[src/rtl/robo_coletor_param_if.sv]
// Sensor and actuator bundle between the front end, the collector controller and the drive/arm.
// The sensor/test side uses master and the controller uses slave.
interface robo_coletor_param_if #(
    parameter int ITEM_W = 8
);
    logic              head;
    logic              left;
    logic              under;
    logic              barrier;
    logic              resume;
    logic              forward;
    logic              turn;
    logic              remove;
    logic              standby;
    logic [1:0]        fault_code;
    logic [ITEM_W-1:0] items;

    modport master (
        output head, left, under, barrier, resume,
        input  forward, turn, remove, standby, fault_code, items
    );

    modport slave (
        input  head, left, under, barrier, resume,
        output forward, turn, remove, standby, fault_code, items
    );
endinterface

[src/rtl/robo_coletor_param.sv]
// Timed left-wall-following collector controller with registered Moore outputs,
// trapped/no-floor/removal-timeout faults and a saturating item counter.
module robo_coletor_param #(
    parameter int STEP_CYCLES   = 8,
    parameter int TURN_CYCLES   = 16,
    parameter int LOST_TURNS    = 3,
    parameter int REMOVE_CYCLES = 32,
    parameter int MAX_TURNS     = 4,
    parameter int TIMER_W       = 16,
    parameter int ITEM_W        = 8
) (
    input logic                 clock,
    input logic                 reset,
    robo_coletor_param_if.slave bus
);
    localparam int CNT_W = $clog2(MAX_TURNS + 1);

    localparam logic [TIMER_W-1:0] STEP_LAST   = TIMER_W'(STEP_CYCLES - 1);
    localparam logic [TIMER_W-1:0] TURN_LAST   = TIMER_W'(TURN_CYCLES - 1);
    localparam logic [TIMER_W-1:0] LOST_LAST   = TIMER_W'(LOST_TURNS * TURN_CYCLES - 1);
    localparam logic [TIMER_W-1:0] REMOVE_LAST = TIMER_W'(REMOVE_CYCLES - 1);
    localparam logic [CNT_W-1:0]   TRAP_AT     = CNT_W'(MAX_TURNS);

    typedef enum logic [2:0] {
        IDLE    = 3'd0,
        SENSE   = 3'd1,
        TURN    = 3'd2,
        ADVANCE = 3'd3,
        REMOVE  = 3'd4,
        STANDBY = 3'd5
    } state_t;

    state_t             state, state_nx;
    logic [TIMER_W-1:0] timer, timer_nx;
    logic [CNT_W-1:0]   turn_cnt, turn_cnt_nx;
    logic               lost, lost_nx;
    logic               trapped, trapped_nx;
    logic [1:0]         fault, fault_nx;
    logic [ITEM_W-1:0]  items_q, items_nx;
    logic               s_head, s_left, s_under, s_barrier;
    logic               forward_q, turn_q, remove_q, standby_q;
    logic [CNT_W-1:0]   turn_cnt_inc;

    assign turn_cnt_inc = turn_cnt + 1'b1;

    always_comb begin
        state_nx    = state;
        timer_nx    = timer;
        turn_cnt_nx = turn_cnt;
        lost_nx     = lost;
        trapped_nx  = trapped;
        fault_nx    = fault;
        items_nx    = items_q;
        case (state)
            IDLE: state_nx = SENSE;
            SENSE: begin
                timer_nx   = '0;
                trapped_nx = 1'b0;
                if (!s_under) begin
                    state_nx = STANDBY;
                    fault_nx = 2'd1;
                end else if (s_barrier) begin
                    state_nx = REMOVE;
                end else if (!s_left || s_head) begin
                    // Trapped entry occupies TURN for one cycle with the motor idle.
                    state_nx    = TURN;
                    lost_nx     = !s_left;
                    turn_cnt_nx = turn_cnt_inc;
                    trapped_nx  = (turn_cnt_inc == TRAP_AT);
                end else begin
                    state_nx    = ADVANCE;
                    turn_cnt_nx = '0;
                end
            end
            TURN: begin
                if (trapped) begin
                    state_nx = STANDBY;
                    fault_nx = 2'd2;
                end else if (timer == (lost ? LOST_LAST : TURN_LAST)) begin
                    timer_nx = '0;
                    if (lost) begin
                        state_nx    = ADVANCE;
                        turn_cnt_nx = '0;
                    end else begin
                        state_nx = SENSE;
                    end
                end else begin
                    timer_nx = timer + 1'b1;
                end
            end
            ADVANCE: begin
                if (!s_under) begin
                    state_nx = STANDBY;
                    fault_nx = 2'd1;
                end else if (timer == STEP_LAST) begin
                    state_nx = SENSE;
                    timer_nx = '0;
                end else begin
                    timer_nx = timer + 1'b1;
                end
            end
            REMOVE: begin
                // A barrier that clears on the deadline cycle still counts as a success.
                if (!s_barrier) begin
                    state_nx = SENSE;
                    if (items_q != {ITEM_W{1'b1}}) items_nx = items_q + 1'b1;
                end else if (timer == REMOVE_LAST) begin
                    state_nx = STANDBY;
                    fault_nx = 2'd3;
                end else begin
                    timer_nx = timer + 1'b1;
                end
            end
            STANDBY: begin
                if (bus.resume && bus.under) begin
                    state_nx    = IDLE;
                    fault_nx    = 2'd0;
                    turn_cnt_nx = '0;
                    trapped_nx  = 1'b0;
                end
            end
            default: state_nx = IDLE;
        endcase
    end

    always_ff @(posedge clock) begin
        if (!reset) begin
            state     <= IDLE;
            timer     <= '0;
            turn_cnt  <= '0;
            lost      <= 1'b0;
            trapped   <= 1'b0;
            fault     <= 2'd0;
            items_q   <= '0;
            s_head    <= 1'b0;
            s_left    <= 1'b0;
            s_under   <= 1'b0;
            s_barrier <= 1'b0;
            forward_q <= 1'b0;
            turn_q    <= 1'b0;
            remove_q  <= 1'b0;
            standby_q <= 1'b0;
        end else begin
            state     <= state_nx;
            timer     <= timer_nx;
            turn_cnt  <= turn_cnt_nx;
            lost      <= lost_nx;
            trapped   <= trapped_nx;
            fault     <= fault_nx;
            items_q   <= items_nx;
            s_head    <= bus.head;
            s_left    <= bus.left;
            s_under   <= bus.under;
            s_barrier <= bus.barrier;
            // Outputs follow the state being entered so they assert on its first cycle.
            forward_q <= (state_nx == ADVANCE);
            turn_q    <= (state_nx == TURN) && !trapped_nx;
            remove_q  <= (state_nx == REMOVE);
            standby_q <= (state_nx == STANDBY);
        end
    end

    assign bus.forward    = forward_q;
    assign bus.turn       = turn_q;
    assign bus.remove     = remove_q;
    assign bus.standby    = standby_q;
    assign bus.fault_code = fault;
    assign bus.items      = items_q;
endmodule

[src/flat_wrapper.sv]
// flat-port wrapper written by rule: the top's interface ports become plain ports
module robo_coletor_param_flat 
#(
    parameter int STEP_CYCLES   = 8,
    parameter int TURN_CYCLES   = 16,
    parameter int LOST_TURNS    = 3,
    parameter int REMOVE_CYCLES = 32,
    parameter int MAX_TURNS     = 4,
    parameter int TIMER_W       = 16,
    parameter int ITEM_W        = 8
)
  (clock, reset, bus_head, bus_left, bus_under, bus_barrier, bus_resume, bus_forward, bus_turn, bus_remove, bus_standby, bus_fault_code, bus_items);
  robo_coletor_param_if #(.ITEM_W(ITEM_W)) bus_i ();
  input logic clock;
  input logic reset;
  input wire logic [$bits(bus_i.head)-1:0] bus_head;
  input wire logic [$bits(bus_i.left)-1:0] bus_left;
  input wire logic [$bits(bus_i.under)-1:0] bus_under;
  input wire logic [$bits(bus_i.barrier)-1:0] bus_barrier;
  input wire logic [$bits(bus_i.resume)-1:0] bus_resume;
  output wire logic [$bits(bus_i.forward)-1:0] bus_forward;
  output wire logic [$bits(bus_i.turn)-1:0] bus_turn;
  output wire logic [$bits(bus_i.remove)-1:0] bus_remove;
  output wire logic [$bits(bus_i.standby)-1:0] bus_standby;
  output wire logic [$bits(bus_i.fault_code)-1:0] bus_fault_code;
  output wire logic [$bits(bus_i.items)-1:0] bus_items;
  assign bus_i.head = bus_head;
  assign bus_i.left = bus_left;
  assign bus_i.under = bus_under;
  assign bus_i.barrier = bus_barrier;
  assign bus_i.resume = bus_resume;
  assign bus_forward = bus_i.forward;
  assign bus_turn = bus_i.turn;
  assign bus_remove = bus_i.remove;
  assign bus_standby = bus_i.standby;
  assign bus_fault_code = bus_i.fault_code;
  assign bus_items = bus_i.items;
  robo_coletor_param #(.STEP_CYCLES(STEP_CYCLES), .TURN_CYCLES(TURN_CYCLES), .LOST_TURNS(LOST_TURNS), .REMOVE_CYCLES(REMOVE_CYCLES), .MAX_TURNS(MAX_TURNS), .TIMER_W(TIMER_W), .ITEM_W(ITEM_W)) u_core (.clock(clock), .reset(reset), .bus(bus_i));
endmodule
[config.mk]
export PLATFORM = ihp-sg13g2
export DESIGN_NAME = robo_coletor_param_flat
export DESIGN_NICKNAME = d
export VERILOG_FILES = /design/src/rtl/robo_coletor_param_if.sv /design/src/rtl/robo_coletor_param.sv /design/src/flat_wrapper.sv
export SDC_FILE = /design/constraint.sdc
export NUM_CORES = 1
export LEC_CHECK = 0
export BUFFER_PORTS_ARGS = -buffer_cell sg13g2_buf_2
export CAP_MARGIN = 5
export CORE_MARGIN = 24
export CORE_UTILIZATION = 40
export CTS_CLUSTER_SIZE = 6
export DETAILED_ROUTE_END_ITERATION = 10
export PLACE_DENSITY = 0.62
export SETUP_SLACK_MARGIN = 0.15
export SLEW_MARGIN = 10
export SYNTH_ARGS = -nofsm -noshare
export SYNTH_HDL_FRONTEND = slang
export SYNTH_SLANG_ARGS = --single-unit
[constraint.sdc]
create_clock -name clock -period 2.95 [get_ports clock]
set_clock_uncertainty 0.15 [all_clocks]
set_input_delay 0.295 -clock clock [delete_from_list [all_inputs] [get_ports clock]]
set_output_delay 0.295 -clock clock [all_outputs]
set_load 0.01 [all_outputs]
[ihp-sg13g2_excerpts/config.mk]
# Excerpt of ihp-sg13g2/config.mk
# The design's config.mk overrides what is set with ?=.
export DONT_USE_CELLS += \
sg13g2_lgcp_1 \
sg13g2_sighold \
sg13g2_slgcp_1 \
sg13g2_dfrbp_2
export IO_PLACER_V ?= Metal2
export IO_PLACER_H ?= Metal3
export CORE_MARGIN ?= 17.5
export PLACE_DENSITY ?= 0.65
export MIN_ROUTING_LAYER    ?= Metal2
export MAX_ROUTING_LAYER    ?= Metal5
[ihp-sg13g2_excerpts/tech.lef]
# Excerpt of ihp-sg13g2/lef/sg13g2_tech.lef
LAYER Metal1
  TYPE ROUTING ;
  DIRECTION HORIZONTAL ;
  PITCH 0.42 ;
  WIDTH 0.16 ;
END Metal1
LAYER Metal2
  TYPE ROUTING ;
  DIRECTION VERTICAL ;
  PITCH 0.48 ;
  WIDTH 0.20 ;
END Metal2
LAYER Metal3
  TYPE ROUTING ;
  DIRECTION HORIZONTAL ;
  PITCH 0.42 ;
  WIDTH 0.20 ;
END Metal3
LAYER Metal4
  TYPE ROUTING ;
  DIRECTION VERTICAL ;
  PITCH 0.48 ;
  WIDTH 0.20 ;
END Metal4
LAYER Metal5
  TYPE ROUTING ;
  DIRECTION HORIZONTAL ;
  PITCH 0.42 ;
  WIDTH 0.20 ;
END Metal5
# Excerpt of ihp-sg13g2/lef/sg13g2_stdcell.lef
SITE CoreSite
  CLASS CORE ;
  SIZE 0.48 BY 3.78 ;
END CoreSite
[ihp-sg13g2_excerpts/setRC.tcl]
# Excerpt of ihp-sg13g2/setRC.tcl
# Resistance in kohm and capacitance in pF, per um of wire. Final timing uses extracted values instead.
set_layer_rc -layer Metal2 -resistance 2.53519E-03 -capacitance 1.69121E-04
set_layer_rc -layer Metal3 -resistance 1.54329E-03 -capacitance 1.82832E-04
set_layer_rc -layer Metal4 -resistance 6.31424E-04 -capacitance 1.66454E-04
set_layer_rc -layer Metal5 -resistance 6.84051E-04 -capacitance 8.57431E-05
set_wire_rc -signal -resistance 2.07259E-03 -capacitance 1.73072E-04
set_wire_rc -clock -resistance 2.48603E-03 -capacitance 1.44812E-04
[ihp-sg13g2_excerpts/cells.lib]
/* An excerpt, not the whole library; the values are those that the flow read. It holds, for a
   selection of cell families, the type with the most total area after synthesis of the first run.
   Some cells of the worst setup path after synthesis of the first run are included. Some of that
   path's arcs have their delay table, with only the index points near the path's slews and loads.
   Of an arc's conditions, only those that set its delay on the path are kept. The other tables are
   samples, cut to their first index points. Everything else is left out. */
/* ihp-sg13g2/lib/sg13g2_stdcell_typ_1p20V_25C.lib */
library (sg13g2_stdcell_typ_1p20V_25C) {
  delay_model : table_lookup;
  capacitive_load_unit (1,pf);
  leakage_power_unit : "1pW";
  time_unit : "1ns";
  voltage_unit : "1V";
  nom_temperature : 25;
  nom_voltage : 1.2;
  operating_conditions (sg13g2_stdcell_typ_1p20V_25C) {
    process : 1;
    temperature : 25;
    voltage : 1.2;
  }
  power_lut_template (POWER_7x7ds1) {
    variable_1 : input_transition_time;
    variable_2 : total_output_net_capacitance;
  }
  lu_table_template (TIMING_DELAY_7x7ds1) {
    variable_1 : input_net_transition;
    variable_2 : total_output_net_capacitance;
  }
  power_lut_template (passive_POWER_7x1ds1) {
    variable_1 : input_transition_time;
  }
  cell (sg13g2_buf_2) {
    area : 9.072;
    pin (X) {
      direction : "output";
      function : "A";
      timing () {
        related_pin : "A";
        timing_sense : positive_unate;
        timing_type : combinational;
        cell_rise (TIMING_DELAY_7x7ds1) {
          index_1 ("0.174, 0.3294, 0.6408");
          index_2 ("0.001, 0.0468");
          values ( \
            "0.117733, 0.190429", \
            "0.152792, 0.229717", \
            "0.200937, 0.287749" \
          );
        }
      }
    }
    pin (A) {
      direction : "input";
      capacitance : 0.00261926;
    }
  }
  cell (sg13g2_dfrbpq_1) {
    area : 48.9888;
    cell_leakage_power : 510.516;
    pin (Q) {
      direction : "output";
      function : "IQ";
    }
    pin (CLK) {
      direction : "input";
      capacitance : 0.00276968;
      internal_power () {
        rise_power (passive_POWER_7x1ds1) {
          index_1 ("0.0186, 0.0966");
          values ( \
            "0.0110468, 0.0106605" \
          );
        }
      }
    }
    pin (D) {
      direction : "input";
      capacitance : 0.00141962;
    }
    pin (RESET_B) {
      direction : "input";
      capacitance : 0.00508666;
    }
    ff (IQ,IQN) {
      clear : "RESET_B'";
      clocked_on : "CLK";
      next_state : "D";
    }
  }
  cell (sg13g2_nand2b_2) {
    area : 14.5152;
    pin (Y) {
      direction : "output";
      function : "!(!A_N*B)";
      timing () {
        related_pin : "B";
        timing_sense : negative_unate;
        timing_type : combinational;
        cell_fall (TIMING_DELAY_7x7ds1) {
          index_1 ("0.0186, 0.0966");
          index_2 ("0.001, 0.0468");
          values ( \
            "0.0274965, 0.129096", \
            "0.0485484, 0.170376" \
          );
        }
      }
    }
    pin (A_N) {
      direction : "input";
      capacitance : 0.00219968;
    }
    pin (B) {
      direction : "input";
      capacitance : 0.00561566;
    }
  }
  cell (sg13g2_nand3_1) {
    area : 9.072;
    cell_leakage_power : 87.1848;
    pin (Y) {
      direction : "output";
      function : "!(A*B*C)";
    }
    pin (A) {
      direction : "input";
      capacitance : 0.00287977;
    }
    pin (B) {
      direction : "input";
      capacitance : 0.00300949;
    }
    pin (C) {
      direction : "input";
      capacitance : 0.00297917;
    }
  }
  cell (sg13g2_nor2_1) {
    area : 7.2576;
    cell_leakage_power : 82.9235;
    pin (Y) {
      direction : "output";
      function : "!(A+B)";
      internal_power () {
        related_pin : "B";
        rise_power (POWER_7x7ds1) {
          index_1 ("0.0186, 0.0966, 0.174");
          index_2 ("0.001, 0.0234");
          values ( \
            "0.00214703, 0.00254861", \
            "0.00206685, 0.00230515", \
            "0.00221496, 0.00228389" \
          );
        }
      }
    }
    pin (A) {
      direction : "input";
      capacitance : 0.00304068;
    }
    pin (B) {
      direction : "input";
      capacitance : 0.00291906;
    }
  }
  cell (sg13g2_o21ai_1) {
    area : 9.072;
    pin (Y) {
      direction : "output";
      function : "!((A1+A2)*B1)";
      timing () {
        related_pin : "A2";
        timing_sense : negative_unate;
        timing_type : combinational;
        cell_rise (TIMING_DELAY_7x7ds1) {
          index_1 ("0.0186, 0.0966");
          index_2 ("0.001, 0.0234");
          values ( \
            "0.0584838, 0.216364", \
            "0.0878974, 0.251992" \
          );
        }
      }
    }
    pin (A1) {
      direction : "input";
      capacitance : 0.00337155;
    }
    pin (A2) {
      direction : "input";
      capacitance : 0.0033406;
    }
    pin (B1) {
      direction : "input";
      capacitance : 0.00320963;
    }
  }
  cell (sg13g2_or2_1) {
    area : 9.072;
    pin (X) {
      direction : "output";
      function : "(A+B)";
      timing () {
        related_pin : "B";
        timing_sense : positive_unate;
        timing_type : combinational;
        cell_fall (TIMING_DELAY_7x7ds1) {
          index_1 ("0.0186, 0.0966, 0.174");
          index_2 ("0.001, 0.0234, 0.039");
          values ( \
            "0.0860163, 0.150795, 0.186651", \
            "0.117977, 0.183621, 0.219802", \
            "0.140645, 0.207804, 0.244218" \
          );
        }
      }
    }
    pin (A) {
      direction : "input";
      capacitance : 0.00246875;
    }
    pin (B) {
      direction : "input";
      capacitance : 0.00229712;
    }
  }
  cell (sg13g2_xor2_1) {
    area : 14.5152;
    cell_leakage_power : 184.817;
    pin (X) {
      direction : "output";
      function : "(A^B)";
      timing () {
        related_pin : "B";
        timing_sense : positive_unate;
        timing_type : combinational;
        when : "!A";
        cell_fall (TIMING_DELAY_7x7ds1) {
          index_1 ("0.0966, 0.174");
          index_2 ("0.001, 0.0234, 0.039");
          values ( \
            "0.112178, 0.174534, 0.210026", \
            "0.133433, 0.197358, 0.233275" \
          );
        }
      }
    }
    pin (A) {
      direction : "input";
      capacitance : 0.00574527;
    }
    pin (B) {
      direction : "input";
      capacitance : 0.00513561;
    }
  }
}
# [Use of the excerpt's cells after synthesis of the first run]
[synth_cells_by_type] cell_type="dfrbpq_1" count=42 area_um2=2057.5
[synth_cells_by_type] cell_type="nor2_1" count=33 area_um2=239.5
[synth_cells_by_type] cell_type="xor2_1" count=15 area_um2=217.7
[synth_cells_by_type] cell_type="nand3_1" count=17 area_um2=154.2
[synth_cells_by_type] cell_type="o21ai_1" count=15 area_um2=136.1
[synth_cells_by_type] cell_type="buf_2" count=3 area_um2=27.2
[synth_cells_by_type] cell_type="or2_1" count=3 area_um2=27.2
[synth_cells_by_type] cell_type="nand2b_2" count=1 area_um2=14.5
[synth_cells_by_type] cell_type="types not in the excerpt (25)" count=136 area_um2=1360.6
[synth_cells_by_type] cell_type="total" count=265 area_um2=4234.6

# [Cell delays on the worst setup path before layout of the first run]
# No wires, ideal clock.
[synth_path_start] kind="flip-flop to flip-flop" launch_clock_arrival_ns=0.0000
[synth_arcs] cell_type="dfrbpq_1" arc="CLK->Q" edge_in_out="rise->rise" input_slew_ns=0.0000 fanout=1 load_pF=0.0087 cell_delay_ns=0.1698 out_arrival_ns=0.1698
[synth_arcs] cell_type="buf_8" arc="A->X" edge_in_out="rise->rise" input_slew_ns=0.0467 fanout=9 load_pF=0.0290 cell_delay_ns=0.0805 out_arrival_ns=0.2503
[synth_arcs] cell_type="nand2b_2" arc="B->Y" edge_in_out="rise->fall" input_slew_ns=0.0291 fanout=4 load_pF=0.0109 cell_delay_ns=0.0529 out_arrival_ns=0.3032
[synth_arcs] cell_type="or2_1" arc="B->X" edge_in_out="fall->fall" input_slew_ns=0.0480 fanout=1 load_pF=0.0036 cell_delay_ns=0.1055 out_arrival_ns=0.4087
[synth_arcs] cell_type="buf_4" arc="A->X" edge_in_out="fall->fall" input_slew_ns=0.0301 fanout=7 load_pF=0.0234 cell_delay_ns=0.0835 out_arrival_ns=0.4922
[synth_arcs] cell_type="o21ai_1" arc="A2->Y" edge_in_out="fall->rise" input_slew_ns=0.0330 fanout=5 load_pF=0.0144 cell_delay_ns=0.1591 out_arrival_ns=0.6513
[synth_arcs] cell_type="buf_2" arc="A->X" edge_in_out="rise->rise" input_slew_ns=0.1766 fanout=10 load_pF=0.0300 cell_delay_ns=0.1643 out_arrival_ns=0.8156
[synth_arcs] cell_type="nand4_1" arc="B->Y" edge_in_out="rise->fall" input_slew_ns=0.0752 fanout=1 load_pF=0.0050 cell_delay_ns=0.1230 out_arrival_ns=0.9386
[synth_arcs] cell_type="xor2_1" arc="B->X" edge_in_out="fall->fall" input_slew_ns=0.1049 fanout=1 load_pF=0.0028 cell_delay_ns=0.1196 out_arrival_ns=1.0582
[synth_arcs] cell_type="nor2_1" arc="B->Y" edge_in_out="fall->rise" input_slew_ns=0.0532 fanout=1 load_pF=0.0014 cell_delay_ns=0.0481 out_arrival_ns=1.1064
[synth_path_end] t_arrival_ns=1.1064 t_required_ns=2.6778 setup_slack_ns=1.5714

==> impl_metrics.prom, run 1 <==
# TYPE chip_impl_metric gauge
chip_impl_metric{name="synth.ff_latch_count",unit=""} 42
chip_impl_metric{name="place.port_buffers",unit=""} 20
chip_impl_metric{name="fin_crit_sh",unit="%"} 60.7
chip_impl_metric{name="finalSetupTns",unit="ns"} 0
chip_impl_metric{name="data_arrival_critical_path",unit="ns"} 1.75
chip_impl_info{name="cts_tree",value="done"} 1
chip_impl_metric{name="drtIter0Drc",unit=""} 82
chip_impl_metric{name="clkTransAtPathRegs",unit="ns"} 0.05
chip_impl_metric{name="fanout_violations",unit=""} 0
chip_impl_metric{name="tapCellCount",unit=""} 0
chip_impl_metric{name="worst-slew-pin-transition",unit="ns"} 0.459
chip_impl_metric{name="first_drt_pass_iteration_count",unit=""} 4
chip_impl_metric{name="maximum_vdd_drop",unit="mV"} 1.68
chip_impl_metric{name="clk_path_buf_depth",unit=""} 2
chip_impl_metric{name="syn-instance-count",unit=""} 265
chip_impl_info{name="nature_of_the_critical_path_startpoint",value="register"} 1
chip_impl_metric{name="wirelength_metal2",unit="µm"} 3860
chip_impl_metric{name="number_of_diodes_added_for_antenna_fixing",unit=""} 0
chip_impl_info{name="crit_path_top_delay_cell",value="sg13g2_o21ai_1"} 1
chip_impl_metric{name="ys_types",unit=""} 33
chip_impl_metric{name="maxCapViolations",unit=""} 0
chip_impl_info{name="endpoint_kind",value="register"} 1
chip_impl_info{name="synth_top_flop_cell",value="sg13g2_dfrbpq_1"} 1
chip_impl_metric{name="share_of_final_layout_standard_cells_stronger_than_drive_strength_1",unit="%"} 10.0
chip_impl_info{name="synth.area.top_cells",value="sg13g2_dfrbpq_1 49%, sg13g2_nor2_1 5.7%, sg13g2_xor2_1 5.1%"} 1
chip_impl_metric{name="clock_sink_count",unit=""} 42
chip_impl_metric{name="synth.avg_cell_area",unit="µm²"} 16.0
chip_impl_metric{name="final.fill_count",unit=""} 630
chip_impl_metric{name="post-route-drc-count",unit=""} 0
chip_impl_info{name="synthMostInstantiatedCell",value="sg13g2_dfrbpq_1"} 1
chip_impl_metric{name="gr-total-overflow",unit=""} 0
chip_impl_metric{name="fp-row-count",unit=""} 26
chip_impl_metric{name="areal_power_density_over_the_cells",unit="nW/µm²"} 236
chip_impl_metric{name="synth.yosys.warnings",unit=""} 1
chip_impl_metric{name="combined_global_route_utilization_of_all_metal_layers",unit="%"} 4.56
chip_impl_metric{name="clk-insertion-delay-late",unit="ns"} 0.23
chip_impl_metric{name="start_util",unit="%"} 41.9
chip_impl_metric{name="total_nets_final",unit=""} 343
chip_impl_metric{name="required",unit="ns"} 2.91
chip_impl_metric{name="achievable-frequency",unit="MHz"} 558
chip_impl_metric{name="slew-limit-headroom",unit="%"} 81.7
chip_impl_metric{name="ioPinCount",unit=""} 21
chip_impl_metric{name="pin_count_of_the_biggest_net_entering_global_routing",unit=""} 9
chip_impl_info{name="worst_path_dominant_cell_family",value="simple AND/OR/NAND/NOR gates"} 1
chip_impl_metric{name="cts-resized-gates",unit=""} 0
chip_impl_metric{name="synth_seq_area_share",unit="%"} 48.6
chip_impl_metric{name="post_cts_hold_buffer_count",unit=""} 0
chip_impl_metric{name="die_area",unit="µm²"} 22800
chip_impl_metric{name="place_ws",unit="ns"} 1.19
chip_impl_metric{name="synth_largest_type_area_fraction",unit="%"} 48.6
chip_impl_metric{name="final_antenna_net_count",unit=""} 0
chip_impl_metric{name="cts_inserted_buffers",unit=""} 9
chip_impl_info{name="cts-root-buf",value="sg13g2_buf_4"} 1
chip_impl_metric{name="finalHoldViolCount",unit=""} 0
chip_impl_info{name="yosys-top-cells-count",value="42 x sg13g2_dfrbpq_1, 33 x sg13g2_nor2_1, 20 x sg13g2_nand2_1, 17 x sg13g2_nand3_1"} 1
chip_impl_metric{name="worst_hold_slack",unit="ns"} 0.0592
chip_impl_metric{name="detailed_place_hpwl",unit="µm"} 5420
chip_impl_metric{name="routabilityCongestion",unit=""} 0.453
chip_impl_metric{name="routed-wl-metal3",unit="µm"} 3140
chip_impl_metric{name="worst-path-buf-inv",unit=""} 1
chip_impl_metric{name="via_density_per_instance",unit=""} 5.60
chip_impl_metric{name="postRouteWirelength",unit="µm"} 7120
chip_impl_metric{name="post-route-worst-setup-slack",unit="ns"} 1.16
chip_impl_metric{name="setup-violations-final",unit=""} 0
chip_impl_metric{name="leakage",unit="nW"} 338
chip_impl_metric{name="initial_antenna_violation_count",unit=""} 0
chip_impl_info{name="setup_repair_after_global_routing_missed_its_margin",value="false"} 1
chip_impl_metric{name="die_y_extent",unit="µm"} 151
chip_impl_info{name="criticalPathCategory",value="register to register"} 1
chip_impl_metric{name="areaGrowthSynthToFinish",unit="%"} 14.3
chip_impl_metric{name="finalMaxSlewViolations",unit=""} 0
chip_impl_info{name="path_cells",value="nand2b_2 -> or2_1 -> o21ai_1 -> buf_1 -> nand4_1 -> xor2_1 -> nor2_1"} 1
chip_impl_info{name="outcome",value="finished, final reports clean"} 1
chip_impl_info{name="yosys.area.top_type",value="sg13g2_dfrbpq_1"} 1
chip_impl_metric{name="ctsHtreeMaxLevel",unit=""} 3
chip_impl_metric{name="final.min_clock_period",unit="ns"} 1.79
chip_impl_metric{name="crit_path_max_incr_delay",unit="ns"} 0.34
chip_impl_metric{name="worst-path-max-fanout",unit=""} 8
chip_impl_metric{name="fp.coreArea",unit="µm²"} 10100
chip_impl_metric{name="die_width",unit="µm"} 151
chip_impl_metric{name="total_number_of_vias",unit=""} 1904
chip_impl_metric{name="cts_setup_buffers",unit=""} 0
chip_impl_metric{name="grt_first_pass_wirelength",unit="µm"} 11700
chip_impl_info{name="hold_removal_path_class",value="input port to register"} 1
chip_impl_metric{name="syn-cell-area",unit="µm²"} 4230
chip_impl_metric{name="first_global_vias",unit=""} 1991
chip_impl_metric{name="wl_per_cell",unit="µm"} 21.0
chip_impl_metric{name="wl_metal4",unit="µm"} 130
-- kinds of logic after synthesis --
logic type / synth area share [%]
simple gates: 31.4
flops: 48.6
compound gates: 9.12
buf+inv: 4.03
xor+xnor: 5.83
mux: 0.857
other cells: 0.171
-- worst reg2reg max path, delay by kind of cell (launching register included) --
kind,cells,stage delay [ns]
buffers and inverters,1,0.24
AND/OR/NAND/NOR,4,0.57
AO/OA/AOI/OAI,1,0.34
XOR/XNOR,1,0.13
flip-flops,1,0.24
-- layout by cell type (no fill, tap or decap), drive strengths merged --
master  instances
o21ai          15
a21o            3
nor4            5
xor2           15
nand4          11
tiehi          42
and4            4
and3            6
nand2b          9
or2             3
buf            40
and2            9
or4             1
nand2          20
nand3b          3
inv            16
dfrbpq         42
nor2b           8
nand3          17
a221oi          2
nor2           33
xnor2           2
mux2            2
nor3           11
a22oi           6
or3             2
a21oi          13
-- cell type report --
type / count / area (µm²) / share of cell area, %
clock inverters: 6 / 32.7 / 0.675
inverters: 10 / 54.4 / 1.12
multi-input cells: 200 / 2000 / 41.3
repair buffers: 31 / 261 / 5.40
flip-flops and latches: 42 / 2060 / 42.5
tie cells: 42 / 305 / 6.30
clock buffers: 9 / 131 / 2.70
-- report_power, final --
group          switching [W]  internal (W)
sequential        0.00000783      0.000787
clock               0.000133      0.000118
combinational      0.0000601     0.0000338
-- worst paths after layout --
path	slack, ns	startpoint	endpoint	cells after the start
setup / recovery	1.16	u_core.state[1]	u_core.timer[15]	7
hold reg to reg	0.14	u_core.bus.fault_code[1]	u_core.bus.fault_code[1]	2
hold / removal	0.06	bus_left	u_core.s_left	2
setup reg to reg	1.16	u_core.state[1]	u_core.timer[15]	7
-- stage by stage --
step / instances / util (%) / total power (W) / area (µm²)
after global routing: 340 / 48.0 / 0.00118 / 4840
after CTS: 340 / 48.0 / 0.00115 / 4840
final: 340 / 48.0 / 0.00114 / 4840
after global placement: 325 / 46.3 / 0.000898 / 4680
after detailed placement: 325 / 46.3 / 0.000898 / 4680
after floorplan: 306 / - / 0.000874 / 4530
-- metal layers --
metal	global-route usage [%]	up-vias	part of all wire, %
Metal3	7.38	30	44
Metal4	0.123	0	1.8
Metal1	-	1055	-
Metal2	11.2	819	54
Metal5	0	-	0
-- flip-flops by register name, indices dropped and copies added (netlist names) --
signal                 cells
u_core.state               3
u_core.s_barrier           1
u_core.bus.standby         1
u_core.bus.turn            1
u_core.turn_cnt            3
u_core.trapped             1
u_core.s_left              1
u_core.bus.remove          1
u_core.bus.fault_code      2
u_core.lost                1
u_core.s_head              1
u_core.bus.items           8
u_core.s_under             1
u_core.bus.forward         1
u_core.timer              16
(Power assumes the default switching activity.)
==> inputs of run 2 (changes only) <==
- ABC_AREA: not set -> 1
- PLACE_DENSITY: 0.62 -> 0.65
- clock period: 2.95 -> 1.53 ns (I/O delays scaled with it)
==> impl_metrics.prom, run 2 <==
# TYPE chip_impl_metric gauge
chip_impl_info{name="outcome",value="finished, violations left"} 1
chip_impl_info{name="failed_checks",value="setup timing"} 1
chip_impl_metric{name="timing.reg2reg.worst_path_depth",unit=""} 13
chip_impl_metric{name="detailed_place_hpwl",unit="µm"} 5110
chip_impl_metric{name="final.min_clock_period",unit="ns"} 1.57
chip_impl_metric{name="required",unit="ns"} 1.50
chip_impl_metric{name="initial_antenna_violation_count",unit=""} 0
chip_impl_metric{name="fp-row-count",unit=""} 25
chip_impl_metric{name="synth_seq_area_share",unit="%"} 51.8
chip_impl_metric{name="place.port_buffers",unit=""} 20
chip_impl_metric{name="data_arrival_critical_path",unit="ns"} 1.54
chip_impl_metric{name="largest_reg_flops",unit=""} 16
chip_impl_info{name="cts_tree",value="done"} 1
chip_impl_metric{name="fp.coreArea",unit="µm²"} 9390
chip_impl_metric{name="clk_path_buf_depth",unit=""} 2
chip_impl_metric{name="routed-wl-metal3",unit="µm"} 2930
chip_impl_info{name="criticalPathCategory",value="register to register"} 1
chip_impl_info{name="min_from",value="reset"} 1
chip_impl_metric{name="tapCellCount",unit=""} 0
chip_impl_metric{name="die_area",unit="µm²"} 21800
chip_impl_metric{name="clkTransAtPathRegs",unit="ns"} 0.05
chip_impl_metric{name="first_drt_pass_iteration_count",unit=""} 4
chip_impl_info{name="cts-root-buf",value="sg13g2_buf_4"} 1
chip_impl_metric{name="routabilityCongestion",unit=""} 0.485
chip_impl_metric{name="share_of_final_layout_standard_cells_stronger_than_drive_strength_1",unit="%"} 24.4
chip_impl_info{name="r2r-end",value="u_core.timer[12]"} 1
chip_impl_metric{name="final_core_util",unit="%"} 55.6
chip_impl_metric{name="ioPinCount",unit=""} 21
chip_impl_metric{name="synth.avg_cell_area",unit="µm²"} 14.5
chip_impl_metric{name="number_of_diodes_added_for_antenna_fixing",unit=""} 0
chip_impl_metric{name="start_util",unit="%"} 42.3
chip_impl_metric{name="total_nets_final",unit=""} 397
chip_impl_metric{name="drtIter0Drc",unit=""} 93
chip_impl_metric{name="via_density_per_instance",unit=""} 5.15
chip_impl_info{name="hold_removal_path_class",value="input port to register"} 1
chip_impl_info{name="yosys.area.top_type",value="sg13g2_dfrbpq_1"} 1
chip_impl_metric{name="areaGrowthSynthToFinish",unit="%"} 31.4
chip_impl_metric{name="clk-insertion-delay-late",unit="ns"} 0.23
chip_impl_metric{name="whs_path_depth",unit=""} 3
chip_impl_info{name="synthMostInstantiatedCell",value="sg13g2_nor2_1"} 1
chip_impl_info{name="synth.area.top_cells",value="sg13g2_dfrbpq_1 52%, sg13g2_nor2_1 9.0%, sg13g2_nor3_1 5.9%"} 1
chip_impl_metric{name="pin_count_of_the_biggest_net_entering_global_routing",unit=""} 9
chip_impl_metric{name="cts_inserted_buffers",unit=""} 9
chip_impl_info{name="nature_of_the_critical_path_startpoint",value="register"} 1
chip_impl_metric{name="setup-violations-final",unit=""} 4
chip_impl_metric{name="postRouteWirelength",unit="µm"} 7480
chip_impl_metric{name="place_ws",unit="ns"} 0.0479
chip_impl_metric{name="worst-slew-pin-transition",unit="ns"} 0.196
chip_impl_metric{name="die_width",unit="µm"} 148
chip_impl_info{name="setup_repair_after_global_routing_missed_its_margin",value="true"} 1
chip_impl_metric{name="wl_metal4",unit="µm"} 337
chip_impl_metric{name="final_antenna_net_count",unit=""} 0
chip_impl_metric{name="ys_types",unit=""} 28
chip_impl_metric{name="maxCapViolations",unit=""} 0
chip_impl_metric{name="synth.yosys.warnings",unit=""} 1
chip_impl_metric{name="wl_per_cell",unit="µm"} 19.0
chip_impl_metric{name="syn-instance-count",unit=""} 273
chip_impl_metric{name="areal_power_density_over_the_cells",unit="nW/µm²"} 458
chip_impl_info{name="most_common_cell_after_layout_fill_and_taps_aside",value="sg13g2_tiehi"} 1
chip_impl_metric{name="synth.ff_latch_count",unit=""} 42
chip_impl_metric{name="fin_crit_sh",unit="%"} 103
chip_impl_metric{name="first_global_vias",unit=""} 1986
chip_impl_info{name="final_cell_mix",value="42 x sg13g2_tiehi, 38 x sg13g2_buf_1, 37 x sg13g2_nor2_1"} 1
chip_impl_metric{name="ff2ff_setup_slack",unit="ns"} -0.04
chip_impl_metric{name="slew-limit-headroom",unit="%"} 92.2
chip_impl_metric{name="post-route-worst-setup-slack",unit="ns"} -0.0393
chip_impl_metric{name="finalSetupTns",unit="ns"} -0.0768
chip_impl_metric{name="maximum_vdd_drop",unit="mV"} 5.96
chip_impl_metric{name="finalMaxSlewViolations",unit=""} 0
chip_impl_metric{name="post-route-drc-count",unit=""} 0
chip_impl_metric{name="grt_first_pass_wirelength",unit="µm"} 11400
chip_impl_info{name="yosys-top-cells-count",value="49 x sg13g2_nor2_1, 42 x sg13g2_dfrbpq_1, 32 x sg13g2_inv_1, 32 x sg13g2_nand2_1, 26 x sg13g2_nor3_1"} 1
chip_impl_metric{name="synth_largest_type_area_fraction",unit="%"} 51.8
chip_impl_metric{name="finalHoldViolCount",unit=""} 0
chip_impl_metric{name="clock_sink_count",unit=""} 42
chip_impl_info{name="min_to",value="u_core.timer[0]"} 1
chip_impl_metric{name="worst-path-max-fanout",unit=""} 5
chip_impl_info{name="worstReg2RegStart",value="u_core.timer[0]"} 1
chip_impl_metric{name="syn-cell-area",unit="µm²"} 3970
chip_impl_metric{name="wirelength_metal2",unit="µm"} 4180
chip_impl_metric{name="achievable-frequency",unit="MHz"} 637
chip_impl_info{name="largest_register",value="u_core.timer"} 1
chip_impl_metric{name="gr-total-overflow",unit=""} 0
chip_impl_metric{name="die_y_extent",unit="µm"} 148
chip_impl_metric{name="fanout_violations",unit=""} 0
chip_impl_metric{name="total_number_of_vias",unit=""} 2029
chip_impl_metric{name="leakage",unit="nW"} 280
chip_impl_metric{name="combined_global_route_utilization_of_all_metal_layers",unit="%"} 4.65
chip_impl_info{name="synth_top_flop_cell",value="sg13g2_dfrbpq_1"} 1
chip_impl_info{name="endpoint_kind",value="register"} 1
chip_impl_metric{name="ctsHtreeMaxLevel",unit=""} 3
-- run 2: cell count changes in the layout (fill, tap and decap cells not counted), sizes merged, moves of 5 or more --
cell | before | now
buf | 40 | 75
inv | 16 | 41
nand2 | 20 | 34
a22oi | 6 | 0
nor2 | 33 | 51
nand3 | 17 | 11
a21oi | 13 | 20
nand4 | 11 | 3
and3 | 6 | 1
xor2 | 15 | 0
nor3 | 11 | 28
-- run 2: area by class of cell --
cell class | count | area, µm²
Tie cell | 42 | 305
Inverter | 35 | 207
Multi-Input combinational cell | 190 | 1830
Sequential cell | 42 | 2070
Clock inverter | 6 | 32.7
Fill cell | 542 | 4170
Clock buffer | 9 | 131
Timing Repair Buffer | 70 | 644
-- run 2: where the power goes --
part	switching, W	total [W]	internal, W
registers	0.0000202	0.00156	0.00154
logic	0.000201	0.000343	0.000142
clock network	0.000258	0.000486	0.000228
-- run 2: cells by family (layout without fill, tap and decap cells) --
kind of cell | after synthesis | in the layout | synth area share, %
AOI/OAI and AO/OA | 32 | 32 | 7.31
xor gates and xnor gates | 3 | 3 | 1.10
buffers and inverters | 40 | 120 | 6.54
DFF | 42 | 42 | 51.8
other | 1 | 42 | 0.183
and+or+nand+nor | 155 | 155 | 33.0
-- run 2: stage by stage --
step | std cells | hold WS [ns] | cell area [µm²] | total power [W]
2_1_floorplan | 314 | 0.0824 | 4270 | 0.00176
3_3_place_gp | 345 | 0.107 | 4510 | 0.00182
3_5_place_dp | 345 | 0.120 | 4510 | 0.00182
4_1_cts | 383 | 0.0731 | 4940 | 0.00234
5_1_grt | 394 | 0.0869 | 5220 | 0.00249
6_report | 394 | 0.0645 | 5220 | 0.00239
-- run 2: metal layers --
| metal | part of all wire (%) | vias to the layer above | GRT usage [%] |
|---|---|---|---|
| Metal5 | 0.44 | - | 0 |
| Metal3 | 39 | 62 | 7.12 |
| Metal1 | - | 1109 | - |
| Metal2 | 56 | 856 | 11.9 |
| Metal4 | 4.5 | 2 | 0.169 |
-- run 2: worst max-delay path by stage --
stage | start | to | slack [ns] | depth (start not counted)
after CTS | u_core.timer[1] | u_core.timer[15] | 0.12 | 10
after detailed placement | u_core.timer[0] | u_core.timer[15] | 0.05 | 10
after global routing | u_core.timer[1] | u_core.timer[12] | -0.12 | 13
after floorplan | u_core.state[2] | u_core.timer[15] | 0.14 | 12
final | u_core.timer[0] | u_core.timer[12] | -0.04 | 13
after global placement | u_core.state[0] | u_core.timer[5] | 0.06 | 11
-- run 2: worst max-delay path: stages, from the launching register on --
cell and delay [ns]:
sg13g2_dfrbpq_2 0.20, sg13g2_nand2_2 0.06, sg13g2_nor2b_2 0.08, sg13g2_buf_1 0.09
sg13g2_nand3_1 0.10, sg13g2_nor2b_1 0.13, sg13g2_nand3_1 0.13, sg13g2_nand3_1 0.08
sg13g2_buf_4 0.12, sg13g2_nor3_2 0.04, sg13g2_buf_8 0.08, sg13g2_buf_1 0.06
sg13g2_nor2_1 0.05, sg13g2_and2_1 0.08
-- run 2: repair_timing --
| action | 4_1_cts | 5_1_grt |
|---|---|---|
| setup buffers | 19 | 11 |
| hold buffers | 4 | 0 |
| endpoints found under the setup margin | 22 | 34 |
| pin swaps | 7 | 16 |
| gates resized for setup | 14 | 42 |
| hold endpoints to repair | 4 | 0 |
==> inputs of run 3 (changes only) <==
- SKIP_CTS_REPAIR_TIMING: not set -> 1
==> impl_metrics.prom, run 3 (synthesis gave the netlist of run 2 again) <==
# TYPE chip_impl_metric gauge
chip_impl_info{name="criticalPathCategory",value="register to register"} 1
chip_impl_metric{name="setup-violations-final",unit=""} 0
chip_impl_metric{name="clock_sink_count",unit=""} 42
chip_impl_metric{name="worst-slew-pin-transition",unit="ns"} 0.207
chip_impl_metric{name="total_switching_power",unit="W"} 0.000481
chip_impl_metric{name="total_instance_count_after_detailed_placement",unit=""} 345
chip_impl_metric{name="whs_path_depth",unit=""} 3
chip_impl_metric{name="clock_group_share_of_total_power",unit="%"} 20.2
chip_impl_metric{name="routabilityCongestion",unit=""} 0.485
chip_impl_metric{name="first_global_vias",unit=""} 1906
chip_impl_metric{name="grt_first_pass_wirelength",unit="µm"} 10900
chip_impl_metric{name="areaGrowthSynthToFinish",unit="%"} 30.3
chip_impl_metric{name="detailed_place_hpwl",unit="µm"} 5110
chip_impl_metric{name="fp.coreArea",unit="µm²"} 9390
chip_impl_metric{name="post-route-drc-count",unit=""} 0
chip_impl_metric{name="finalHoldViolCount",unit=""} 0
chip_impl_info{name="largest_register",value="u_core.timer"} 1
chip_impl_metric{name="timing.reg2reg.worst_path_depth",unit=""} 11
chip_impl_metric{name="ctsHtreeMaxLevel",unit=""} 3
chip_impl_metric{name="fanout_violations",unit=""} 0
chip_impl_metric{name="clkTransAtPathRegs",unit="ns"} 0.05
chip_impl_info{name="cts_tree",value="done"} 1
chip_impl_metric{name="final_antenna_net_count",unit=""} 0
chip_impl_metric{name="p_seq_share",unit="%"} 65.1
chip_impl_info{name="endpoint_kind",value="register"} 1
chip_impl_metric{name="gr-total-overflow",unit=""} 0
chip_impl_metric{name="number_of_diodes_added_for_antenna_fixing",unit=""} 0
chip_impl_metric{name="required",unit="ns"} 1.49
chip_impl_metric{name="drtIter0Drc",unit=""} 113
chip_impl_metric{name="worst-path-max-fanout",unit=""} 5
chip_impl_metric{name="fin_crit_sh",unit="%"} 99.4
chip_impl_metric{name="die_area",unit="µm²"} 21800
chip_impl_metric{name="first_drt_pass_iteration_count",unit=""} 4
chip_impl_metric{name="total_number_of_vias",unit=""} 2004
chip_impl_info{name="nature_of_the_critical_path_startpoint",value="register"} 1
chip_impl_info{name="min_from",value="reset"} 1
chip_impl_metric{name="fin_cells",unit=""} 385
chip_impl_info{name="crit_path_top_delay_cell",value="sg13g2_dfrbpq_2"} 1
chip_impl_metric{name="place.port_buffers",unit=""} 20
chip_impl_metric{name="finalSetupTns",unit="ns"} 0
chip_impl_metric{name="combined_global_route_utilization_of_all_metal_layers",unit="%"} 4.43
chip_impl_metric{name="final.fill_count",unit=""} 556
chip_impl_metric{name="total_nets_final",unit=""} 388
chip_impl_metric{name="postRouteWirelength",unit="µm"} 7260
chip_impl_metric{name="via_density_per_instance",unit=""} 5.21
chip_impl_info{name="min_to",value="u_core.timer[0]"} 1
chip_impl_info{name="worstReg2RegStart",value="u_core.state[2]"} 1
chip_impl_info{name="cts-root-buf",value="sg13g2_buf_4"} 1
chip_impl_metric{name="pin_count_of_the_biggest_net_entering_global_routing",unit=""} 9
chip_impl_metric{name="crit_path_max_incr_delay",unit="ns"} 0.23
chip_impl_metric{name="leakage",unit="nW"} 280
chip_impl_metric{name="share_of_final_layout_standard_cells_stronger_than_drive_strength_1",unit="%"} 25.2
chip_impl_metric{name="start_util",unit="%"} 42.3
chip_impl_metric{name="regArea",unit="µm²"} 2070
chip_impl_metric{name="multi_input_comb_area",unit="µm²"} 1850
chip_impl_metric{name="netSwitchingFraction",unit="%"} 20.0
chip_impl_metric{name="cellInternalPower",unit="W"} 0.00192
chip_impl_metric{name="initial_antenna_violation_count",unit=""} 0
chip_impl_metric{name="clk-insertion-delay-late",unit="ns"} 0.23
chip_impl_metric{name="die_y_extent",unit="µm"} 148
chip_impl_info{name="hold_removal_path_class",value="input port to register"} 1
chip_impl_info{name="path_cells",value="inv_4 -> nor3_2 -> inv_2 -> o21ai_1 -> nor2_1 -> nor2_1 -> nand3_1 -> buf_4 -> nor3_2 -> nand2_1 -> a21oi_2"} 1
chip_impl_metric{name="clk_path_buf_depth",unit=""} 2
chip_impl_metric{name="achievable-frequency",unit="MHz"} 658
chip_impl_metric{name="largest_reg_flops",unit=""} 16
chip_impl_metric{name="wl_per_cell",unit="µm"} 18.9
chip_impl_metric{name="worst_hold_slack",unit="ns"} 0.0847
chip_impl_metric{name="fp-row-count",unit=""} 25
chip_impl_metric{name="slew-limit-headroom",unit="%"} 91.8
chip_impl_metric{name="pwr-share-comb",unit="%"} 14.8
chip_impl_info{name="setup_repair_after_global_routing_missed_its_margin",value="true"} 1
chip_impl_metric{name="tapCellCount",unit=""} 0
chip_impl_metric{name="power.total",unit="W"} 0.00240
chip_impl_metric{name="maximum_vdd_drop",unit="mV"} 3.25
chip_impl_metric{name="areal_power_density_over_the_cells",unit="nW/µm²"} 464
chip_impl_metric{name="die_width",unit="µm"} 148
chip_impl_metric{name="final.min_clock_period",unit="ns"} 1.52
chip_impl_metric{name="maxCapViolations",unit=""} 0
chip_impl_metric{name="ff2ff_setup_slack",unit="ns"} 0.01
chip_impl_metric{name="routed-wl-metal3",unit="µm"} 3000
chip_impl_info{name="outcome",value="finished, final reports clean"} 1
chip_impl_info{name="most_common_cell_after_layout_fill_and_taps_aside",value="sg13g2_tiehi"} 1
chip_impl_metric{name="finalMaxSlewViolations",unit=""} 0
chip_impl_metric{name="ioPinCount",unit=""} 21
chip_impl_metric{name="cts_inserted_buffers",unit=""} 9
chip_impl_metric{name="wl_metal4",unit="µm"} 220
chip_impl_info{name="final_cell_mix",value="42 x sg13g2_tiehi, 37 x sg13g2_dfrbpq_1, 36 x sg13g2_inv_1"} 1
chip_impl_metric{name="wirelength_metal2",unit="µm"} 4030
chip_impl_info{name="r2r-end",value="u_core.timer[14]"} 1
chip_impl_metric{name="data_arrival_critical_path",unit="ns"} 1.48
==> run 3: changes by cell type in the layout (fill, tap and decap cells not counted), moves of 2 or more <==
cell            change
sg13g2_nor3_1       -2
sg13g2_buf_1        -8
sg13g2_nor3_2       +2
sg13g2_nor2_1       -3
sg13g2_nor2_2       +3
sg13g2_nand2_1      +2
sg13g2_buf_8        -2
sg13g2_nand2_2      -2
==> run 3: routing by layer <==
layer	GRT usage [%]	part of all wire [%]	up-vias
Metal1	-	-	1087
Metal2	11.2	56	864
Metal3	7.02	41	51
Metal4	0	3.0	2
Metal5	0	0.083	-
==> run 3: area by class of cell <==
cell class | instances | area share [%]
inverter | 35 | 3.93
timing repair buffer | 61 | 11.3
clock inverter | 6 | 0.632
tie | 42 | 5.89
multi-input combinational | 190 | 35.8
clock buffer | 9 | 2.53
sequential | 42 | 40.0
==> run 3: power by group through the flow <==
stage / Sequential, W / Combinational [W] / Clock, W
after floorplan: 0.00158 / 0.000182 / 0
after global placement: 0.00158 / 0.000243 / 0
after detailed placement: 0.00158 / 0.000246 / 0
after CTS: 0.00156 / 0.000247 / 0.000504
after global routing: 0.00156 / 0.000390 / 0.000548
final: 0.00156 / 0.000354 / 0.000485
==> run 3: how the worst max path moves through the flow <==
stage,start,endpoint,cells past startpoint
floorplan,u_core.state[2],u_core.timer[15],12
global placement,u_core.state[0],u_core.timer[5],11
detailed placement,u_core.timer[0],u_core.timer[15],10
CTS,u_core.state[2],u_core.timer[10],11
global route,u_core.timer[0],u_core.bus.turn,12
finish,u_core.state[2],u_core.timer[14],11
==> run 3: per-stage QoR <==
step | util [%] | worst slack, ns | cell area, µm²
detailed placement | 48.0 | 0.0479 | 4510
floorplan | - | 0.137 | 4270
CTS | 49.7 | 0.00289 | 4670
global route | 55.1 | -0.0751 | 5170
finish | 55.1 | 0.00989 | 5170
global placement | 48.0 | 0.0635 | 4510
==> run 3: critical path: cells and delay by family (launching register included) <==
kind                   cells  cell delay [ns]
AO/OA/AOI/OAI              2             0.15
buffers and inverters      3             0.23
flip-flops                 1             0.23
AND/OR/NAND/NOR            6             0.63
